This run uses the ASAP7 PDK with modified .lib files. The gates' delay, capacitance and power values were changed, so the results differ from those of the original ASAP7. The other PDK files (.lef, .gds, wire RC) are unchanged.

===== config.mk =====
export PLATFORM = asap7
export DESIGN_NAME = pipeline_ctrl
export DESIGN_NICKNAME = d
export VERILOG_FILES = /design/src/rtl/pipeline_ctrl.sv
export SDC_FILE = /design/constraint.sdc
export NUM_CORES = 1
export LEC_CHECK = 0
export BUFFER_PORTS_ARGS = -buffer_cell BUFx2_ASAP7_75t_R
export CORE_MARGIN = 1
export CORE_UTILIZATION = 33
export CORNER = TC
export CTS_BUF_LIST = BUFx16f_ASAP7_75t_R
export DETAILED_ROUTE_END_ITERATION = 7
export GPL_TIMING_DRIVEN = 0
export HOLD_SLACK_MARGIN = 10.0
export SLEW_MARGIN = 30
export SYNTH_ARGS = -nofsm -noshare
export SYNTH_HDL_FRONTEND = slang
export SYNTH_SLANG_ARGS = --single-unit
export TC_NLDM_LIB_FILES = /design/modified/asap7sc7p5t_AO_RVT_TT_nldm_211120.lib /design/modified/asap7sc7p5t_INVBUF_RVT_TT_nldm_220122.lib /design/modified/asap7sc7p5t_OA_RVT_TT_nldm_211120.lib /design/modified/asap7sc7p5t_SIMPLE_RVT_TT_nldm_211120.lib /design/modified/asap7sc7p5t_SEQ_RVT_TT_nldm_220123.lib

===== constraint.sdc =====
# times in ps, capacitances in fF
create_clock -name CLK -period 380 [get_ports CLK]
set_input_delay 76 -clock CLK [delete_from_list [all_inputs] [get_ports CLK]]
set_output_delay 76 -clock CLK [all_outputs]
set_load 0.5 [all_outputs]

===== src/rtl/pipeline_ctrl.sv =====
// ---------------------------------------------------------------------------
// pipeline_ctrl
//   Hazard / stall / flush controller for a classic 5-stage pipeline.
//   Decides, every cycle, which pipeline latches advance (en) or are cleared
//   (flush), tracks a data-cache wait and a sticky halt, and counts the
//   cycles in which the PC was held.
//
// Ports
//   CLK, nRST                 : clock, asynchronous active-low reset
//   ihit, dhit                : instruction / data access completed this cycle
//   dmemREN_MEM, dmemWEN_MEM  : load / store occupying MEM
//   MemRead_EX, rt_EX         : load in EX and its destination register
//   rs_ID, rt_ID              : source registers of the ID instruction
//   redirect_EX               : taken branch / jump resolved in EX
//   halt_WB                   : halt instruction reached WB
//   pc_en, *_en, *_flush      : latch controls (combinational)
//   halt                      : sticky halted flag (registered)
//   state                     : RUN=0, DWAIT=1, HALT=2 (registered)
//   stall_cnt                 : saturating count of PC-held cycles (registered)
// ---------------------------------------------------------------------------
module pipeline_ctrl (
    input  logic        CLK,
    input  logic        nRST,
    input  logic        ihit,
    input  logic        dhit,
    input  logic        dmemREN_MEM,
    input  logic        dmemWEN_MEM,
    input  logic        MemRead_EX,
    input  logic [4:0]  rt_EX,
    input  logic [4:0]  rs_ID,
    input  logic [4:0]  rt_ID,
    input  logic        redirect_EX,
    input  logic        halt_WB,
    output logic        pc_en,
    output logic        ifid_en,
    output logic        ifid_flush,
    output logic        idex_en,
    output logic        idex_flush,
    output logic        exmem_en,
    output logic        exmem_flush,
    output logic        memwb_en,
    output logic        memwb_flush,
    output logic        halt,
    output logic [1:0]  state,
    output logic [15:0] stall_cnt
);

    typedef enum logic [1:0] {
        ST_RUN   = 2'd0,
        ST_DWAIT = 2'd1,
        ST_HALT  = 2'd2
    } state_t;

    state_t      state_q, state_d;
    logic        fetched_q, fetched_d;
    logic        halt_q, halt_d;
    logic [15:0] stall_cnt_q, stall_cnt_d;

    logic        dstall_s;
    logic        hz_s;
    logic        istall_s;

    // Hazard detection terms
    always_comb begin
        dstall_s = (dmemREN_MEM | dmemWEN_MEM) & ~dhit;
        hz_s     = MemRead_EX & (rt_EX != 5'd0) &
                   ((rt_EX == rs_ID) | (rt_EX == rt_ID));
        // An instruction already captured during a back-end stall must not
        // be treated as a pending miss.
        istall_s = ~ihit & ~fetched_q;
    end

    // Latch enable / flush priority decode
    always_comb begin
        pc_en       = 1'b0;
        ifid_en     = 1'b0;
        ifid_flush  = 1'b0;
        idex_en     = 1'b0;
        idex_flush  = 1'b0;
        exmem_en    = 1'b0;
        exmem_flush = 1'b0;
        memwb_en    = 1'b0;
        memwb_flush = 1'b0;
        if (state_q == ST_HALT) begin
            pc_en = 1'b0;
        end else if (dstall_s) begin
            pc_en = 1'b0;
        end else if (redirect_EX) begin
            // Redirect outranks istall and hz: move the PC and kill the
            // wrong-path instructions in IF/ID and ID/EX.
            pc_en      = 1'b1;
            ifid_flush = 1'b1;
            idex_flush = 1'b1;
            exmem_en   = 1'b1;
            memwb_en   = 1'b1;
        end else if (istall_s | hz_s) begin
            // Hold front end, inject a bubble into EX, let the back end drain.
            idex_flush = 1'b1;
            exmem_en   = 1'b1;
            memwb_en   = 1'b1;
        end else begin
            pc_en    = 1'b1;
            ifid_en  = 1'b1;
            idex_en  = 1'b1;
            exmem_en = 1'b1;
            memwb_en = 1'b1;
        end
    end

    // Next-state logic for FSM, fetched flag, halt flag and stall counter
    always_comb begin
        state_d = state_q;
        case (state_q)
            ST_RUN: begin
                if (dstall_s) begin
                    state_d = ST_DWAIT;
                end else if (halt_WB) begin
                    state_d = ST_HALT;
                end else begin
                    state_d = ST_RUN;
                end
            end
            ST_DWAIT: begin
                if (halt_WB & ~dstall_s) begin
                    state_d = ST_HALT;
                end else if (dhit) begin
                    state_d = ST_RUN;
                end else begin
                    state_d = ST_DWAIT;
                end
            end
            ST_HALT: begin
                state_d = ST_HALT;
            end
            default: begin
                state_d = ST_RUN;
            end
        endcase

        if (ifid_en | ifid_flush) begin
            fetched_d = 1'b0;
        end else if (ihit) begin
            fetched_d = 1'b1;
        end else begin
            fetched_d = fetched_q;
        end

        halt_d = (state_d == ST_HALT);

        if ((state_q != ST_HALT) && !pc_en && (stall_cnt_q != 16'hFFFF)) begin
            stall_cnt_d = stall_cnt_q + 16'd1;
        end else begin
            stall_cnt_d = stall_cnt_q;
        end
    end

    // State registers
    always_ff @(posedge CLK or negedge nRST) begin
        if (!nRST) begin
            state_q     <= ST_RUN;
            fetched_q   <= 1'b0;
            halt_q      <= 1'b0;
            stall_cnt_q <= 16'd0;
        end else begin
            state_q     <= state_d;
            fetched_q   <= fetched_d;
            halt_q      <= halt_d;
            stall_cnt_q <= stall_cnt_d;
        end
    end

    assign halt      = halt_q;
    assign state     = state_q;
    assign stall_cnt = stall_cnt_q;

endmodule


===== asap7_excerpts/config.mk =====
# Excerpt of asap7/config.mk
# A value set with ?= is a default, which the design's own settings replace.
export DONT_USE_CELLS          = *x1p*_ASAP7* *xp*_ASAP7*
export DONT_USE_CELLS          += SDF* ICG*
export PLACE_DENSITY ?= 0.60
export MIN_ROUTING_LAYER       ?= M2
export MIN_CLK_ROUTING_LAYER   ?= M4
export MAX_ROUTING_LAYER       ?= M7

===== asap7_excerpts/tech.lef =====
# Excerpt of asap7/lef/asap7_tech_1x_201209.lef
LAYER M1
  TYPE ROUTING ;
  DIRECTION VERTICAL ;
  PITCH 0.036 ;
  WIDTH 0.018 ;
END M1
LAYER M2
  TYPE ROUTING ;
  DIRECTION HORIZONTAL ;
  WIDTH 0.018 ;
  PITCH 0.045 0.036 ;
END M2
LAYER M3
  TYPE ROUTING ;
  DIRECTION VERTICAL ;
  PITCH 0.036 ;
  WIDTH 0.018 ;
END M3
LAYER M4
  TYPE ROUTING ;
  DIRECTION HORIZONTAL ;
  PITCH 0.048 ;
  WIDTH 0.024 ;
END M4
LAYER M5
  TYPE ROUTING ;
  DIRECTION VERTICAL ;
  PITCH 0.048 ;
  WIDTH 0.024 ;
END M5
LAYER M6
  TYPE ROUTING ;
  DIRECTION HORIZONTAL ;
  PITCH 0.064 ;
  WIDTH 0.032 ;
END M6
LAYER M7
  TYPE ROUTING ;
  DIRECTION VERTICAL ;
  PITCH 0.064 ;
  WIDTH 0.032 ;
  TYPE ROUTING ;
  DIRECTION VERTICAL ;
END M7
# Excerpt of asap7/lef/asap7sc7p5t_28_R_1x_220121a.lef
SITE asap7sc7p5t
  CLASS CORE ;
  SIZE 0.054 BY 0.270 ;
END asap7sc7p5t

===== asap7_excerpts/setRC.tcl =====
# Excerpt of asap7/setRC.tcl
# kohm/um and fF/um, for estimates until the routed wires are extracted.
set_layer_rc -layer M2 -resistance 4.62311E-02 -capacitance 1.84542E-01
set_layer_rc -layer M3 -resistance 3.63251E-02 -capacitance 1.53955E-01
set_layer_rc -layer M4 -resistance 2.03083E-02 -capacitance 1.89434E-01
set_layer_rc -layer M5 -resistance 1.93005E-02 -capacitance 1.71593E-01
set_layer_rc -layer M6 -resistance 1.18619E-02 -capacitance 1.76146E-01
set_layer_rc -layer M7 -resistance 1.25311E-02 -capacitance 1.47030E-01
set_wire_rc -signal -resistance 3.23151E-02 -capacitance 1.73323E-01
set_wire_rc -clock -resistance 5.13971E-02 -capacitance 1.44549E-01

===== asap7_excerpts/modified/cells.lib =====
/* modified .lib (not the original values) */
/* An excerpt, not the whole library; the values are the modified ones that the flow read. Cells:
   for some kinds of gate, the type with the most total area after synthesis of the first run. Some
   cells of the worst setup path after layout of the first run are included. Some of that path's
   arcs have their delay table, with only the index points near the path's slews and loads. Of an
   arc's conditions, only those that set its delay on the path are kept. Further tables are
   examples, with their first few index points only. All files have the units and conditions of the
   first. Everything else is left out. */
/* /design/modified/asap7sc7p5t_AO_RVT_TT_nldm_211120.lib (modified) */
library (asap7sc7p5t_AO_RVT_TT_nldm_211120) {
  delay_model : table_lookup;
  capacitive_load_unit (1,ff);
  leakage_power_unit : "1pW";
  time_unit : "1ps";
  voltage_unit : "1V";
  nom_voltage : 0.7;
  lu_table_template (delay_template_7x7_x1) {
    variable_1 : input_net_transition;
    variable_2 : total_output_net_capacitance;
  }
  cell (AOI21x1_ASAP7_75t_R) {
    area : 0.11664;
    leakage_power () {
      value : 72.3666;
    }
    pin (Y) {
      direction : output;
      function : "(!A1 * !B) + (!A2 * !B)";
      timing () {
        related_pin : "A1";
        timing_sense : negative_unate;
        timing_type : combinational;
        cell_rise (delay_template_7x7_x1) {
          index_1 ("5, 10");
          index_2 ("0.36, 0.72");
          values ( \
            "13.6518, 16.2049", \
            "15.7356, 18.2645" \
          );
        }
      }
    }
    pin (A1) {
      direction : input;
      capacitance : 1.17927;
    }
    pin (A2) {
      direction : input;
      capacitance : 1.02109;
    }
    pin (B) {
      direction : input;
      capacitance : 1.20243;
    }
  }
}
/* /design/modified/asap7sc7p5t_INVBUF_RVT_TT_nldm_220122.lib (modified) */
library (asap7sc7p5t_INVBUF_RVT_TT_nldm_211120) {
  lu_table_template (delay_template_7x7_x1) {
    variable_1 : input_net_transition;
    variable_2 : total_output_net_capacitance;
  }
  power_lut_template (power_template_7x7_x1) {
    variable_1 : input_transition_time;
    variable_2 : total_output_net_capacitance;
  }
  cell (BUFx2_ASAP7_75t_R) {
    area : 0.0729;
    leakage_power () {
      value : 87.3126;
    }
    pin (Y) {
      direction : output;
      function : "A";
    }
    pin (A) {
      direction : input;
      capacitance : 0.534279;
    }
  }
  cell (BUFx3_ASAP7_75t_R) {
    area : 0.08748;
    pin (Y) {
      direction : output;
      function : "A";
      timing () {
        related_pin : "A";
        timing_sense : positive_unate;
        timing_type : combinational;
        cell_fall (delay_template_7x7_x1) {
          index_1 ("5, 10, 20, 40");
          index_2 ("1.44, 2.88");
          values ( \
            "20.633, 23.3947", \
            "22.7328, 25.5023", \
            "27.3079, 30.0531", \
            "35.0035, 37.8914" \
          );
        }
      }
    }
    pin (A) {
      direction : input;
      capacitance : 0.62959;
    }
  }
  cell (INVx1_ASAP7_75t_R) {
    area : 0.04374;
    leakage_power () {
      value : 22.5099;
    }
    pin (Y) {
      direction : output;
      function : "!A";
      timing () {
        related_pin : "A";
        timing_sense : negative_unate;
        timing_type : combinational;
        cell_rise (delay_template_7x7_x1) {
          index_1 ("5, 10, 20");
          index_2 ("0.72, 1.44, 2.88");
          values ( \
            "8.15044, 11.6127, 18.3791", \
            "10.2652, 13.7068, 20.4292", \
            "13.68, 18.0169, 24.9742" \
          );
        }
      }
      internal_power () {
        related_pin : "A";
        rise_power (power_template_7x7_x1) {
          index_1 ("5, 10, 20");
          index_2 ("0.72, 1.44, 2.88");
          values ( \
            "0.110634, 0.113529, 0.115484", \
            "0.105776, 0.108507, 0.109343", \
            "0.104072, 0.105798, 0.10923" \
          );
        }
      }
    }
    pin (A) {
      direction : input;
      capacitance : 0.477345;
    }
  }
}
/* /design/modified/asap7sc7p5t_OA_RVT_TT_nldm_211120.lib (modified) */
library (asap7sc7p5t_OA_RVT_TT_nldm_211120) {
  lu_table_template (delay_template_7x7_x1) {
    variable_1 : input_net_transition;
    variable_2 : total_output_net_capacitance;
  }
  cell (OA22x2_ASAP7_75t_R) {
    area : 0.1458;
    leakage_power () {
      value : 116.408;
    }
    pin (Y) {
      direction : output;
      function : "(A1 * B1) + (A1 * B2) + (A2 * B1) + (A2 * B2)";
      timing () {
        related_pin : "B2";
        timing_sense : positive_unate;
        timing_type : combinational;
        when : "(A1 * !A2 * !B1)";
        cell_fall (delay_template_7x7_x1) {
          index_1 ("10, 20, 40");
          index_2 ("1.44, 2.88");
          values ( \
            "30.8232, 34.9481", \
            "34.3894, 38.5055", \
            "41.5354, 45.6532" \
          );
        }
      }
    }
    pin (A1) {
      direction : input;
      capacitance : 0.415899;
    }
    pin (A2) {
      direction : input;
      capacitance : 0.445256;
    }
    pin (B1) {
      direction : input;
      capacitance : 0.380116;
    }
    pin (B2) {
      direction : input;
      capacitance : 0.421541;
    }
  }
}
/* /design/modified/asap7sc7p5t_SIMPLE_RVT_TT_nldm_211120.lib (modified) */
library (asap7sc7p5t_SIMPLE_RVT_TT_nldm_211120) {
  lu_table_template (delay_template_7x7_x1) {
    variable_1 : input_net_transition;
    variable_2 : total_output_net_capacitance;
  }
  power_lut_template (power_template_7x7_x1) {
    variable_1 : input_transition_time;
    variable_2 : total_output_net_capacitance;
  }
  cell (AND3x1_ASAP7_75t_R) {
    area : 0.08748;
    leakage_power () {
      value : 58.4408;
    }
    pin (Y) {
      direction : output;
      function : "(A * B * C)";
      timing () {
        related_pin : "B";
        timing_sense : positive_unate;
        timing_type : combinational;
        cell_fall (delay_template_7x7_x1) {
          index_1 ("10, 20");
          index_2 ("0.72, 1.44, 2.88");
          values ( \
            "24.0493, 27.9804, 35.1656", \
            "29.0447, 32.9846, 40.1802" \
          );
        }
      }
    }
    pin (A) {
      direction : input;
      capacitance : 0.465906;
    }
    pin (B) {
      direction : input;
      capacitance : 0.436882;
    }
    pin (C) {
      direction : input;
      capacitance : 0.436309;
    }
  }
  cell (NAND2x1_ASAP7_75t_R) {
    area : 0.08748;
    leakage_power () {
      value : 72.9884;
    }
    pin (Y) {
      direction : output;
      function : "(!A) + (!B)";
      timing () {
        related_pin : "A";
        timing_sense : negative_unate;
        timing_type : combinational;
        cell_rise (delay_template_7x7_x1) {
          index_1 ("5, 10, 20");
          index_2 ("0.72, 1.44");
          values ( \
            "13.0751, 16.81", \
            "15.2365, 19.094", \
            "19.8459, 23.6307" \
          );
        }
      }
    }
    pin (A) {
      direction : input;
      capacitance : 0.871361;
    }
    pin (B) {
      direction : input;
      capacitance : 0.871491;
    }
  }
  cell (NOR2x1_ASAP7_75t_R) {
    area : 0.08748;
    leakage_power () {
      value : 64.009;
    }
    pin (Y) {
      direction : output;
      function : "(!A * !B)";
      timing () {
        related_pin : "A";
        timing_sense : negative_unate;
        timing_type : combinational;
        cell_rise (delay_template_7x7_x1) {
          index_1 ("5, 10, 20");
          index_2 ("0.72, 1.44");
          values ( \
            "14.8139, 19.2921", \
            "17.2138, 21.7274", \
            "21.0243, 26.0467" \
          );
        }
      }
    }
    pin (A) {
      direction : input;
      capacitance : 0.86117;
    }
    pin (B) {
      direction : input;
      capacitance : 0.874775;
    }
  }
  cell (OR5x1_ASAP7_75t_R) {
    area : 0.11664;
    leakage_power () {
      value : 60.6895;
    }
    pin (Y) {
      direction : output;
      function : "(A) + (B) + (C) + (D) + (E)";
      timing () {
        related_pin : "B";
        timing_sense : positive_unate;
        timing_type : combinational;
        cell_fall (delay_template_7x7_x1) {
          index_1 ("10, 20");
          index_2 ("0.72, 1.44");
          values ( \
            "41.7588, 46.3472", \
            "43.902, 48.4952" \
          );
        }
      }
    }
    pin (A) {
      direction : input;
      capacitance : 0.557994;
    }
    pin (B) {
      direction : input;
      capacitance : 0.50724;
    }
    pin (C) {
      direction : input;
      capacitance : 0.505446;
    }
    pin (D) {
      direction : input;
      capacitance : 0.506127;
    }
    pin (E) {
      direction : input;
      capacitance : 0.54642;
    }
  }
  cell (TIEHIx1_ASAP7_75t_R) {
    area : 0.04374;
    leakage_power () {
      value : 0.403343;
    }
    pin (H) {
      direction : output;
      function : "1";
    }
  }
  cell (XOR2x2_ASAP7_75t_R) {
    area : 0.16038;
    leakage_power () {
      value : 126.826;
    }
    pin (Y) {
      direction : output;
      function : "(A * !B) + (!A * B)";
      timing () {
        related_pin : "B";
        timing_sense : positive_unate;
        timing_type : combinational;
        when : "!A";
        cell_fall (delay_template_7x7_x1) {
          index_1 ("5, 10, 20");
          index_2 ("1.44, 2.88");
          values ( \
            "32.369, 36.8278", \
            "34.0107, 38.459", \
            "37.27, 41.722" \
          );
        }
      }
      internal_power () {
        related_pin : "B";
        when : "!A";
        rise_power (power_template_7x7_x1) {
          index_1 ("5, 10");
          index_2 ("1.44, 2.88, 5.76");
          values ( \
            "0.16835, 0.173615, 0.180345", \
            "0.165968, 0.171523, 0.178347" \
          );
        }
      }
    }
    pin (A) {
      direction : input;
      capacitance : 0.893212;
    }
    pin (B) {
      direction : input;
      capacitance : 0.94287;
    }
  }
}
/* /design/modified/asap7sc7p5t_SEQ_RVT_TT_nldm_220123.lib (modified) */
library (asap7sc7p5t_SEQ_RVT_TT_nldm_220123) {
  lu_table_template (delay_template_7x7) {
    variable_1 : input_net_transition;
    variable_2 : total_output_net_capacitance;
  }
  power_lut_template (passive_power_template_7x1) {
    variable_1 : input_transition_time;
  }
  cell (DFFASRHQNx1_ASAP7_75t_R) {
    area : 0.37908;
    leakage_power () {
      value : 121.193;
    }
    pin (QN) {
      direction : output;
      function : "IQN";
      timing () {
        related_pin : "CLK";
        timing_sense : non_unate;
        timing_type : rising_edge;
        cell_rise (delay_template_7x7) {
          index_1 ("5, 10, 20");
          index_2 ("0.72, 1.44, 2.88");
          values ( \
            "55.3889, 60.9904, 70.2017", \
            "57.2516, 62.8512, 72.0688", \
            "60.8754, 66.4938, 75.7014" \
          );
        }
      }
    }
    pin (CLK) {
      direction : input;
      capacitance : 0.356432;
      internal_power () {
        when : "(!D * !RESETN * !SETN * !QN)";
        rise_power (passive_power_template_7x1) {
          index_1 ("5, 10");
          values ( \
            "0.272354, 0.26939" \
          );
        }
      }
    }
    pin (D) {
      direction : input;
      capacitance : 0.432493;
    }
    pin (RESETN) {
      direction : input;
      capacitance : 0.569638;
    }
    pin (SETN) {
      direction : input;
      capacitance : 0.831176;
    }
    ff (IQN,IQNN) {
      clear : "!SETN";
      clocked_on : "CLK";
      next_state : "!D";
      preset : "!RESETN";
    }
  }
}

Results with the modified .lib:
Word-level counts from Yosys, hierarchy flattened:

Cells that the tools add are included.

* $add $sub $neg: 1
* mux-type cells: 23
* reductions and logical operators: 6
* equality and inequality tests: 7
* bitwise operators: 13

Operators by type and width (count)
* $mux 1: 19
* $add 16x1->16 const B: 1
* $ne 16x16->1 const B: 1
* $eq 5x5->1: 2
* $mux 2: 3
* $pmux 2 s3: 1
* $and 1x1->1: 5
* $reduce_bool 5->1: 1
* $eq 2x2->1 const B: 2
* $not 1->1: 4
* $or 1x1->1: 4
* $eq 2x1->1 const B: 1
* $logic_and 1x1->1: 2
* $logic_not 2->1: 1
* $ne 2x2->1 const B: 1
* $reduce_bool 2->1: 1
* $logic_not 1->1: 1

* output and inout port bits: 28
* logic and storage cells: 54
* input port bits: 24
* register bits: 20

Logic depth before layout (Yosys ltp):

Gate-level depths: netlist of the first run.

* depth after elaboration: 11
* depth in mapped cells: 8
* mapped depth without buffers: 6

Worst setup path before layout of the first run:

No wires, ideal clock.

* path kind: register to register
* start: register stall_cnt_q[10], in the netlist stall_cnt[10]
* end: register stall_cnt_q[13], in the netlist stall_cnt[13]
* clock period less this slack: 379.8 ps
* setup slack: 0.2 ps
* buffers on the path: 1
* setup time: 29.2 ps
* data arrival time: 350.6 ps
* data required time: 350.8 ps
* stages on the path, launching flop included: 8
* cells stage by stage: DFFASRHQNx1 -> NOR3x1 -> AND5x1 -> AO221x1 -> OAI21x1 -> BUFx6f -> AND3x2 -> XNOR2x1

* longest elaborated chain between the ends: 2
* elaborated cells between the ends (all ways): 3
* those cells by class: add/sub (1); eq/ne (1); reduce/logical (1)

RTL lines
* start: declaration: line 57 `logic [15:0] stall_cnt_q, stall_cnt_d;`
* start signal: assignment: line 168 `stall_cnt_q <= stall_cnt_d;`
* parallel branches: the longest is 2 deep, another holds $add 16x1->16

Several ways; the timed one is not identified.
A chain may end at the register's enable or synchronous reset.

Worst setup path after layout of the first run:

* start: input port rt_ID[3]
* end: output port ifid_en

* longest elaborated chain between the ends: 8

RTL lines
* start: declaration: line 31 `input logic [4:0] rt_ID,`
* $eq 5x5->1: line 67 `((rt_EX == rs_ID) | (rt_EX == rt_ID));`
* $or 1x1->1: line 67
* $and 1x1->1: line 66 `hz_s = MemRead_EX & (rt_EX != 5'd0) &`
* $or 1x1->1: line 96 `end else if (istall_s | hz_s) begin`
* $mux 1: line 96
* $mux 1: line 88 `end else if (redirect_EX) begin`
* $mux 1: line 86 `end else if (dstall_s) begin`
* $mux 1: line 84 `if (state_q == ST_HALT) begin`
* end: declaration: line 35 `output logic ifid_en,`

Every way passes these cells.

Cells and area after synthesis of the first run, for the excerpt's cell types:

Cells by type
* DFFASRHQNx1: count 19, area 7.203 um2
* XOR2x2: count 10, area 1.604 um2
* INVx1: count 20, area 0.875 um2
* AND3x1: count 9, area 0.787 um2
* AOI21x1: count 6, area 0.700 um2
* NOR2x1: count 7, area 0.612 um2
* OR5x1: count 4, area 0.467 um2
* BUFx2: count 6, area 0.437 um2
* OA22x2: count 2, area 0.292 um2
* NAND2x1: count 2, area 0.175 um2
* TIEHIx1: count 1, area 0.044 um2
* types not in the excerpt (18): count 40, area 4.826 um2
* total: count 126, area 18.021 um2

Cell delays on the worst setup path of the routed design of the first run:

With extracted wires. A load is pins plus wire; the timer also models wire resistance, so a delay can differ from the table's value at that load.

* path kind: input to output
* arrival at the input port: 76.0 ps

Arc by arc
* BUFx2: timing arc A to Y, transitions fall to fall, input wire delay 0.0 ps, input slew 0.1 ps, load capacitance 1.38 fF, cell delay 20.6 ps
* XOR2x2: timing arc B to Y, transitions fall to fall, input wire delay 0.2 ps, input slew 11.7 ps, load capacitance 0.65 fF, cell delay 32.1 ps
* OR5x1: timing arc B to Y, transitions fall to fall, input wire delay 0.1 ps, input slew 11.2 ps, load capacitance 0.85 fF, cell delay 42.8 ps
* AND2x4: timing arc A to Y, transitions fall to fall, input wire delay 0.1 ps, input slew 17.1 ps, load capacitance 1.45 fF, cell delay 32.5 ps
* OA22x2: timing arc B2 to Y, transitions fall to fall, input wire delay 0.2 ps, input slew 10.9 ps, load capacitance 1.93 fF, cell delay 32.5 ps
* AND3x1: timing arc B to Y, transitions fall to fall, input wire delay 0.1 ps, input slew 15.5 ps, load capacitance 1.45 fF, cell delay 30.7 ps
* BUFx3: timing arc A to Y, transitions fall to fall, input wire delay 0.1 ps, input slew 19.7 ps, load capacitance 0.73 fF, cell delay 25.8 ps
* BUFx3: timing arc A to Y, transitions fall to fall, input wire delay 0.1 ps, input slew 8.2 ps, load capacitance 0.69 fF, cell delay 20.5 ps

* data arrival time: 314.5 ps
* data required time: 304.0 ps
* setup slack: -10.5 ps

Results with the modified .lib:
==> impl_metrics.ini, run 1 <==
[outcome]
status = finished with violations
failed_checks = negative setup slack

[critical_path]
critPathMaxFanout = 3
slowest_stage = OR5x1
worstPathCellList = BUFx2 > XOR2x2 > OR5x1 > AND2x4 > OA22x2 > AND3x1 > BUFx3 > BUFx3
crit_family = simple AND/OR/NAND/NOR gates
worstPathArrival_ps = 315
path_buf_inv = 3
crit_type = primary input to output pin
crit_top_cell = BUFx3
cpPeakStageDelay_ps = 43
cp_data_required_time_ps = 304
critPathLaunchType = primary input
cp-end-kind = output pin

[final_layout]
diodes = 0
final_util_pct = 50.49
fillCellCount = 307
register_area_um2 = 7.203
multi_input_area_um2 = 9.113
drive_above_1_share_pct = 49.03
fin_cells = 260
area_growth_pct = 50.00
nets = 231

[logic_synthesis]
synth_most_common_cell = INVx1
synth_top_area_cell = DFFASRHQNx1
syn_area_um2 = 18.02
ys_seq_area_share_pct = 39.97
yosysWarnings = 1
ys_ff_latch = 19
synth_flop_cell = DFFASRHQNx1
avgSynthCellArea_um2 = 0.1430
synthArstFlopShare_pct = 100.0
netlist-cell-type-count = 29
synth_top_area_share_pct = 39.97
synth.area.top_cells = DFFASRHQNx1 40%, XOR2x2 8.9%, XNOR2x2 6.2%
synth_commonest_cells = 20 x INVx1, 19 x DFFASRHQNx1, 10 x XOR2x2
synth_cells = 126

[pwr]
p_sw_mw = 0.1042
p_int_mw = 0.2260
max-vdd-ir-drop_mv = 2.624
p_leak_nw = 12.91
power_frac_comb_pct = 47.4
p_seq_share_pct = 31.6
switching_share_pct = 31.57
powerDensity_nw_per_um2 = 12220
clockPowerShare_pct = 21.0
power_mw = 0.3302

[clocking]
cts_tree = done
cts-buffers-inserted = 3
clock_latency_ps = 45
clock-sinks = 19
htreeDepth = 1
path_clk_slew_ps = 12
cts_hold_buf = 0
cts.path.max_buffers = 2
cts_root_buf = BUFx16f

[detailed_routing]
ant_nets = 0
dr.first_iter.drc_count = 19
drc = 0
drt_pass1_iterations = 2
via_count = 1341
vias_per_cell = 5.158
wl_um = 355
post_drt_wl_per_cell_um = 1.365

[timing]
layout_min_cycle_time_ps = 390.5
slew_violations = 0
clock_skew_ps = 1.579
rsz0062_at_grt = true
fin_crit_sh_pct = 102.8
fin_ws_ps = -10.50
worst_slew_pin_slew_ps = 86.44
max_freq_mhz = 2561
hold_violations = 0
slew_headroom_pct = 72.99
setup_viol = 5

[floorplanning]
ios = 52
rows = 27
core-area_um2 = 53.54
die-area_um2 = 88.15
initial_core_util_pct = 33.66
die_h_um = 9.389
die_x_um = 9.389

[place]
dp_cells = 248
hpwlAfterDp_um = 284.7
portBuffers = 49
routabilityCongestion = 0.5179

[global_routing]
grt_max_degree = 20
grtUsageTotal_pct = 5.074
overflow = 0
grt_pass1_wl_um = 578
first_global_vias = 1344

[flow_run]
max_cap_viol_count = 0

[hold_path]
hold_class = primary input to asynchronous set/reset pin
==> worst register-to-register path: stages (launching register included) <==
cell and delay, ps:
DFFASRHQNx1 76, NOR2x1 35, AND5x1 70, AO221x1 55
OAI21x1 22, BUFx3 34, AND3x1 36, XNOR2x2 39
==> stage by stage <==
stage          hold WS [ps]  area, um^2  setup TNS, ps  setup WS (ps)
6_report              42.92       27.03         -26.88         -10.50
5_1_grt               45.53       27.03         -133.3         -19.69
4_1_cts               43.58       25.81         -54.92         -12.06
3_5_place_dp          66.90       24.00         -171.0         -31.78
3_3_place_gp          66.99       24.00         -164.8         -31.25
2_1_floorplan         53.14       18.85              0         0.1777
==> power groups by stage <==
stage | logic [mW] | clock network (mW) | registers, mW
3_3_place_gp | 0.140 | 0 | 0.106
3_5_place_dp | 0.140 | 0 | 0.106
4_1_cts | 0.145 | 0.0696 | 0.105
5_1_grt | 0.165 | 0.0712 | 0.106
2_1_floorplan | 0.0991 | 0 | 0.103
6_report | 0.156 | 0.0692 | 0.104
==> logic make-up after synthesis <==
group           after synthesis  share of synthesized area [%]
simple gates                 40                          22.01
xor+xnor                     20                          18.04
other cells                   2                         0.4854
buf+inv                      31                          9.871
flops                        19                          39.97
compound gates               14                          9.628
==> what timing repair did <==
action	in CTS	in global routing
setup endpoints to repair	9	17
pin swaps	20	8
gates resized for setup	24	13
hold endpoints to repair	0	0
setup buffers	2	7
==> path summary, 6_finish.rpt <==
check / to / slack (ps) / startpoint / cells after the start
setup / recovery: ifid_en / -10 / rt_ID[3] / 8
hold reg to reg: stall_cnt[14] / 67 / stall_cnt[14] / 1
setup reg to reg: stall_cnt[9] / -5 / stall_cnt[13] / 7
hold / removal: stall_cnt[9] / 43 / nRST / 1
min in group CLK: state[0] / 65 / dhit / 3
max in group asynchronous: stall_cnt[0] / 316 / nRST / 1
==> layout by cell type, fill, tap and decap left out, types with 3 or more instances in the layout <==
cell         netlist  layout
OR5x1              4       4
NOR2x1             7       7
AND2x2             4       3
BUFx2              6      39
INVx2              3       3
BUFx3              0      15
AND4x1             3       3
XNOR2x1            3       3
XNOR2x2            7       7
XOR2x2            10      10
TIEHIx1            1      19
INVx1             20      21
AND3x1             9       9
OR3x1              3       3
BUFx6f             2       5
DFFASRHQNx1       19      19
BUFx16f            0       3
AOI21x1            6       6
BUFx12f            0       4
==> routing by layer <==
metal,vias up,global-route usage (%),wire [um]
M1,535,-,-
M2,707,9.504,124
M3,79,9.645,163
M4,20,4.192,55
M5,0,1.655,12
M6,0,0,0
M7,-,0,0
==> area by class of cell <==
class	count	area share (%)
Clock inverter	1	0.1618
Sequential cell	19	26.65
Inverter	23	3.883
Multi-Input combinational cell	74	33.71
Tie cell	21	3.398
Clock buffer	3	3.560
Tap cell	54	5.825
Buffer	7	2.481
Timing Repair Buffer	58	20.33
==> state kept, by name (all words and copies together), names as in the netlist <==
signal     cells
stall_cnt     16
fetched_q      1
halt           1
state          1
(Power assumes the default switching activity.)
==> inputs of run 2 (changes only) <==
--- a/config.mk
+++ b/config.mk
@@ -9,7 +9,7 @@
 export CORE_MARGIN = 1
 export CORE_UTILIZATION = 33
 export CORNER = TC
-export CTS_BUF_LIST = BUFx16f_ASAP7_75t_R
+export CTS_BUF_LIST = BUFx8_ASAP7_75t_R
 export DETAILED_ROUTE_END_ITERATION = 7
 export GPL_TIMING_DRIVEN = 0
 export HOLD_SLACK_MARGIN = 10.0
Results with the modified .lib:
==> impl_metrics.ini, run 2 (same netlist as run 1, synthesis figures left out) <==
[outcome]
status = finished with violations
failed_checks = negative setup slack

[clocking]
cts_tree = done
cts_hold_buf = 0
cts.path.max_buffers = 2
clock-sinks = 19
clock_latency_ps = 55
cts-buffers-inserted = 3
path_clk_slew_ps = 17
cts_root_buf = BUFx8
htreeDepth = 1

[critical_path]
cpPeakStageDelay_ps = 43
slowest_stage = OR5x1
r2r_slack_ps = -7
worstPathArrival_ps = 314
crit_type = primary input to output pin
rr_startpoint = stall_cnt[10]
reg2reg_depth = 7
critPathMaxFanout = 3
r2r_end = stall_cnt[7]
crit_top_cell = BUFx3
cp-end-kind = output pin
cp_data_required_time_ps = 304
critPathLaunchType = primary input
worstPathCellList = BUFx2 > XOR2x2 > OR5x1 > AND2x4 > OA22x2 > AND3x1 > BUFx3 > BUFx3

[pwr]
power_mw = 0.3028
p_leak_nw = 12.76
powerDensity_nw_per_um2 = 11260
max-vdd-ir-drop_mv = 2.172

[floorplanning]
rows = 27
die_x_um = 9.389
ios = 52
initial_core_util_pct = 33.66
die-area_um2 = 88.15
die_h_um = 9.389
core-area_um2 = 53.54

[timing]
worst_hold_slack_ps = 30.36
slew_headroom_pct = 73.18
hold_violations = 0
slew_violations = 0
setup_tns_ps = -29.62
layout_min_cycle_time_ps = 390.4
max_freq_mhz = 2561
fin_ws_ps = -10.41
clock_skew_ps = 2.093
rsz0062_at_grt = true
setup_viol = 6
fin_crit_sh_pct = 102.7
worst_slew_pin_slew_ps = 85.82

[detailed_routing]
dr.first_iter.drc_count = 19
wl_um = 355
post_drt_wl_per_cell_um = 1.360
vias_per_cell = 5.146
drt-m2-wl_um = 124
dr_wl_m3_um = 163
via_count = 1343
drc = 0
wl_m4_um = 55
ant_nets = 0
drt_pass1_iterations = 2

[global_routing]
grt_pass1_wl_um = 575
first_global_vias = 1344
overflow = 0
grtUsageTotal_pct = 5.041
grt_max_degree = 20

[hold_path]
hold_class = primary input to asynchronous set/reset pin

[final_layout]
nets = 232
final_common_cell = BUFx2
drive_above_1_share_pct = 49.76
final_util_pct = 50.22
mostFrequentLayoutCells = 39 x BUFx2, 21 x INVx1, 19 x DFFASRHQNx1, 19 x TIEHIx1, 14 x BUFx3
diodes = 0
area_growth_pct = 49.19
largest_reg_flops = 16

[place]
routabilityCongestion = 0.5179
portBuffers = 49
post-place-ws_ps = -31.78
hpwlAfterDp_um = 284.7

[flow_run]
max_cap_viol_count = 0
[run 2: cell type report]
| class | count | area (um^2) |
|---|---|---|
| plain buffers | 7 | 0.6707 |
| clock inverters | 1 | 0.04374 |
| well taps | 54 | 1.575 |
| fillers | 305 | 26.65 |
| multi-input cells | 74 | 9.229 |
| repair buffers | 59 | 5.672 |
| clock buffers | 3 | 0.5249 |
| tie cells | 21 | 0.9185 |
| inverters | 23 | 1.050 |
| flip-flops and latches | 19 | 7.203 |
[run 2: through the flow]
stage	instances	cell area, um^2
finish	261	26.89
global placement	248	24.00
global route	261	26.89
CTS	254	25.35
detailed placement	248	24.00
floorplan	145	18.85
[run 2: layer usage]
metal,track usage [%],vias to the layer above,share of wire (%)
M2,9.550,703,35
M7,0,-,0
M4,4.052,20,15
M1,-,539,-
M3,9.573,81,46
M6,0,0,0
M5,1.655,0,3.4
[run 2: what timing repair did]
action,4_1_cts,5_1_grt
endpoints found under the setup margin,9,17
gates resized for setup,23,16
setup buffers,3,7
pin swaps,18,11
[run 2: how the worst max path moves through the flow]
stage | start | end | depth (start not counted)
floorplan | stall_cnt[10] | stall_cnt[13] | 7
global placement | dmemREN_MEM | stall_cnt[13] | 9
detailed placement | dmemREN_MEM | stall_cnt[13] | 9
CTS | rt_EX[2] | ifid_en | 8
global route | rt_ID[3] | ifid_en | 8
finish | rt_ID[3] | ifid_en | 8
[run 2: critical path, delay by kind of cell]
| kind | cells | cell delay [ps] |
|---|---|---|
| XOR/XNOR | 1 | 32 |
| AND/OR/NAND/NOR | 3 | 106 |
| AO/OA/AOI/OAI | 1 | 33 |
| buffers and inverters | 3 | 67 |
[run 2: power by group]
part / internal, mW / leakage, nW / switching, mW
clock: 0.0242 / 0.470 / 0.0165
sequential: 0.0869 / 1.46 / 0.0170
combinational: 0.0906 / 10.8 / 0.0676
==> inputs of run 3 (changes only) <==
--- a/config.mk
+++ b/config.mk
@@ -5,12 +5,12 @@
 export SDC_FILE = /design/constraint.sdc
 export NUM_CORES = 1
 export LEC_CHECK = 0
-export BUFFER_PORTS_ARGS = -buffer_cell BUFx2_ASAP7_75t_R
 export CORE_MARGIN = 1
-export CORE_UTILIZATION = 33
+export CORE_UTILIZATION = 35
 export CORNER = TC
 export CTS_BUF_LIST = BUFx8_ASAP7_75t_R
 export DETAILED_ROUTE_END_ITERATION = 7
+export DONT_BUFFER_PORTS = 1
 export GPL_TIMING_DRIVEN = 0
 export HOLD_SLACK_MARGIN = 10.0
 export SLEW_MARGIN = 30
Results with the modified .lib:
==> impl_metrics.ini, run 3 (same netlist as run 1, synthesis figures left out) <==
[outcome]
status = finished with violations
failed_checks = negative setup slack

[detailed_routing]
drt-m2-wl_um = 117
wl_m4_um = 47
post_drt_wl_per_cell_um = 1.690
drt_pass1_iterations = 2
ant_nets = 0
drc = 0
dr_wl_m3_um = 173
dr.first_iter.drc_count = 26
via_count = 1186
vias_per_cell = 5.648
wl_um = 355

[critical_path]
crit_start = stall_cnt[9]
rr_startpoint = stall_cnt[9]
r2r_end = stall_cnt[7]
cpPeakStageDelay_ps = 72
worstPathArrival_ps = 425
critPathMaxFanout = 5
cp_data_required_time_ps = 417
r2r_slack_ps = -8
slowest_stage = AND5x1
timing.critical_path.to = stall_cnt[7]
cp-end-kind = flop
worstPathCellList = NOR3x1 > AND5x1 > AO221x1 > OAI21x1 > BUFx3 > AND3x1 > XNOR2x2
critPathLaunchType = flop
crit_type = flop to flop
reg2reg_depth = 7

[global_routing]
overflow = 0
grt_pass1_wl_um = 567
grt_max_degree = 20
grtUsageTotal_pct = 5.193
first_global_vias = 1248

[timing]
fin_crit_sh_pct = 102.2
worst_hold_slack_ps = 26.30
rsz0062_at_grt = true
setup_tns_ps = -30.68
layout_min_cycle_time_ps = 388.3
slew_headroom_pct = 73.31
setup_viol = 5
fin_ws_ps = -8.313
clock_skew_ps = 2.661
max_freq_mhz = 2575
slew_violations = 0
worst_slew_pin_slew_ps = 85.42
hold_violations = 0

[clocking]
cts_tree = done
htreeDepth = 1
cts.path.max_buffers = 2
clock-sinks = 19
clock_latency_ps = 56
cts_root_buf = BUFx8
cts-buffers-inserted = 3
path_clk_slew_ps = 18

[floorplanning]
die-area_um2 = 84.18
initial_core_util_pct = 36.01
core-area_um2 = 50.04
rows = 26
ios = 52
die_h_um = 9.175
die_x_um = 9.175

[final_layout]
final_util_pct = 43.85
fin_area_um2 = 21.94
diodes = 0
drive_above_1_share_pct = 34.18
nets = 183
area_growth_pct = 21.76
mostFrequentLayoutCells = 20 x INVx1, 19 x DFFASRHQNx1, 19 x TIEHIx1
largest_reg_flops = 16
final_common_cell = INVx1

[place]
placed_area_um2 = 20.37
portBuffers = 0
routabilityCongestion = 0.5876
hpwlAfterDp_um = 291.4

[flow_run]
max_cap_viol_count = 0

[pwr]
max-vdd-ir-drop_mv = 2.313
powerDensity_nw_per_um2 = 12520
p_leak_nw = 8.459

[hold_path]
hold_class = primary input to flop
run 3: changes by cell type in the layout (fill, tap and decap cells not counted), moves of 2 or more:
cell / delta
BUFx2: -32
BUFx3: -8
BUFx12f: -4
BUFx4f: -3
BUFx6f: -2
run 3: cell type report:
cell class / instances / area [um^2]
Buffer: 8 / 0.7290
Clock buffer: 3 / 0.5249
Clock inverter: 1 / 0.05832
Fill cell: 266 / 28.10
Inverter: 23 / 1.050
Multi-Input combinational cell: 74 / 9.054
Sequential cell: 19 / 7.203
Tap cell: 52 / 1.516
Tie cell: 21 / 0.9185
Timing Repair Buffer: 9 / 0.8894
run 3: timing repair:
item / CTS / global route
resized for setup: 0 / 2
hold buffers: 1 / 0
pin swaps: 4 / 3
setup endpoints to repair: 13 / 14
setup buffers: 8 / 0
hold endpoints to repair: 19 / 0
run 3: through the flow:
step / worst slack [ps] / std cells / total power [mW]
after floorplan: 0.1777 / 145 / 0.2023
after global placement: -34.76 / 197 / 0.2144
after detailed placement: -39.37 / 197 / 0.2175
after CTS: -10.27 / 210 / 0.2747
after global routing: -21.60 / 210 / 0.2863
final: -8.313 / 210 / 0.2747
run 3: how the worst min path moves through the flow:
| stage | from | endpoint | slack [ps] | depth (start not counted) |
|---|---|---|---|---|
| after floorplan | nRST | fetched_q | 53 | 0 |
| after global placement | nRST | stall_cnt[5] | 53 | 0 |
| after detailed placement | nRST | stall_cnt[4] | 53 | 0 |
| after CTS | ihit | fetched_q | 27 | 2 |
| after global routing | ihit | fetched_q | 28 | 2 |
| final | ihit | fetched_q | 26 | 2 |
run 3: report_power, final:
group,switching (mW),total (mW),internal [mW]
clock,0.0170,0.0414,0.0244
sequential,0.0160,0.103,0.0868
combinational,0.0618,0.130,0.0687
total,0.0948,0.275,0.180
run 3: layer usage:
| layer | up-vias | part of all wire (%) | GRT usage [%] |
|---|---|---|---|
| M4 | 22 | 13 | 3.257 |
| M5 | 0 | 4.8 | 2.102 |
| M1 | 439 | - | - |
| M2 | 640 | 33 | 9.248 |
| M6 | 0 | 0 | 0 |
| M3 | 85 | 49 | 10.71 |
| M7 | - | 0 | 0 |
run 3: critical path: cells and delay by family, from the launching register on:
kind,cells,cell delay [ps]
AO/OA/AOI/OAI,2,84
XOR/XNOR,1,40
buffers and inverters,1,34
AND/OR/NAND/NOR,3,140
flip-flops,1,70
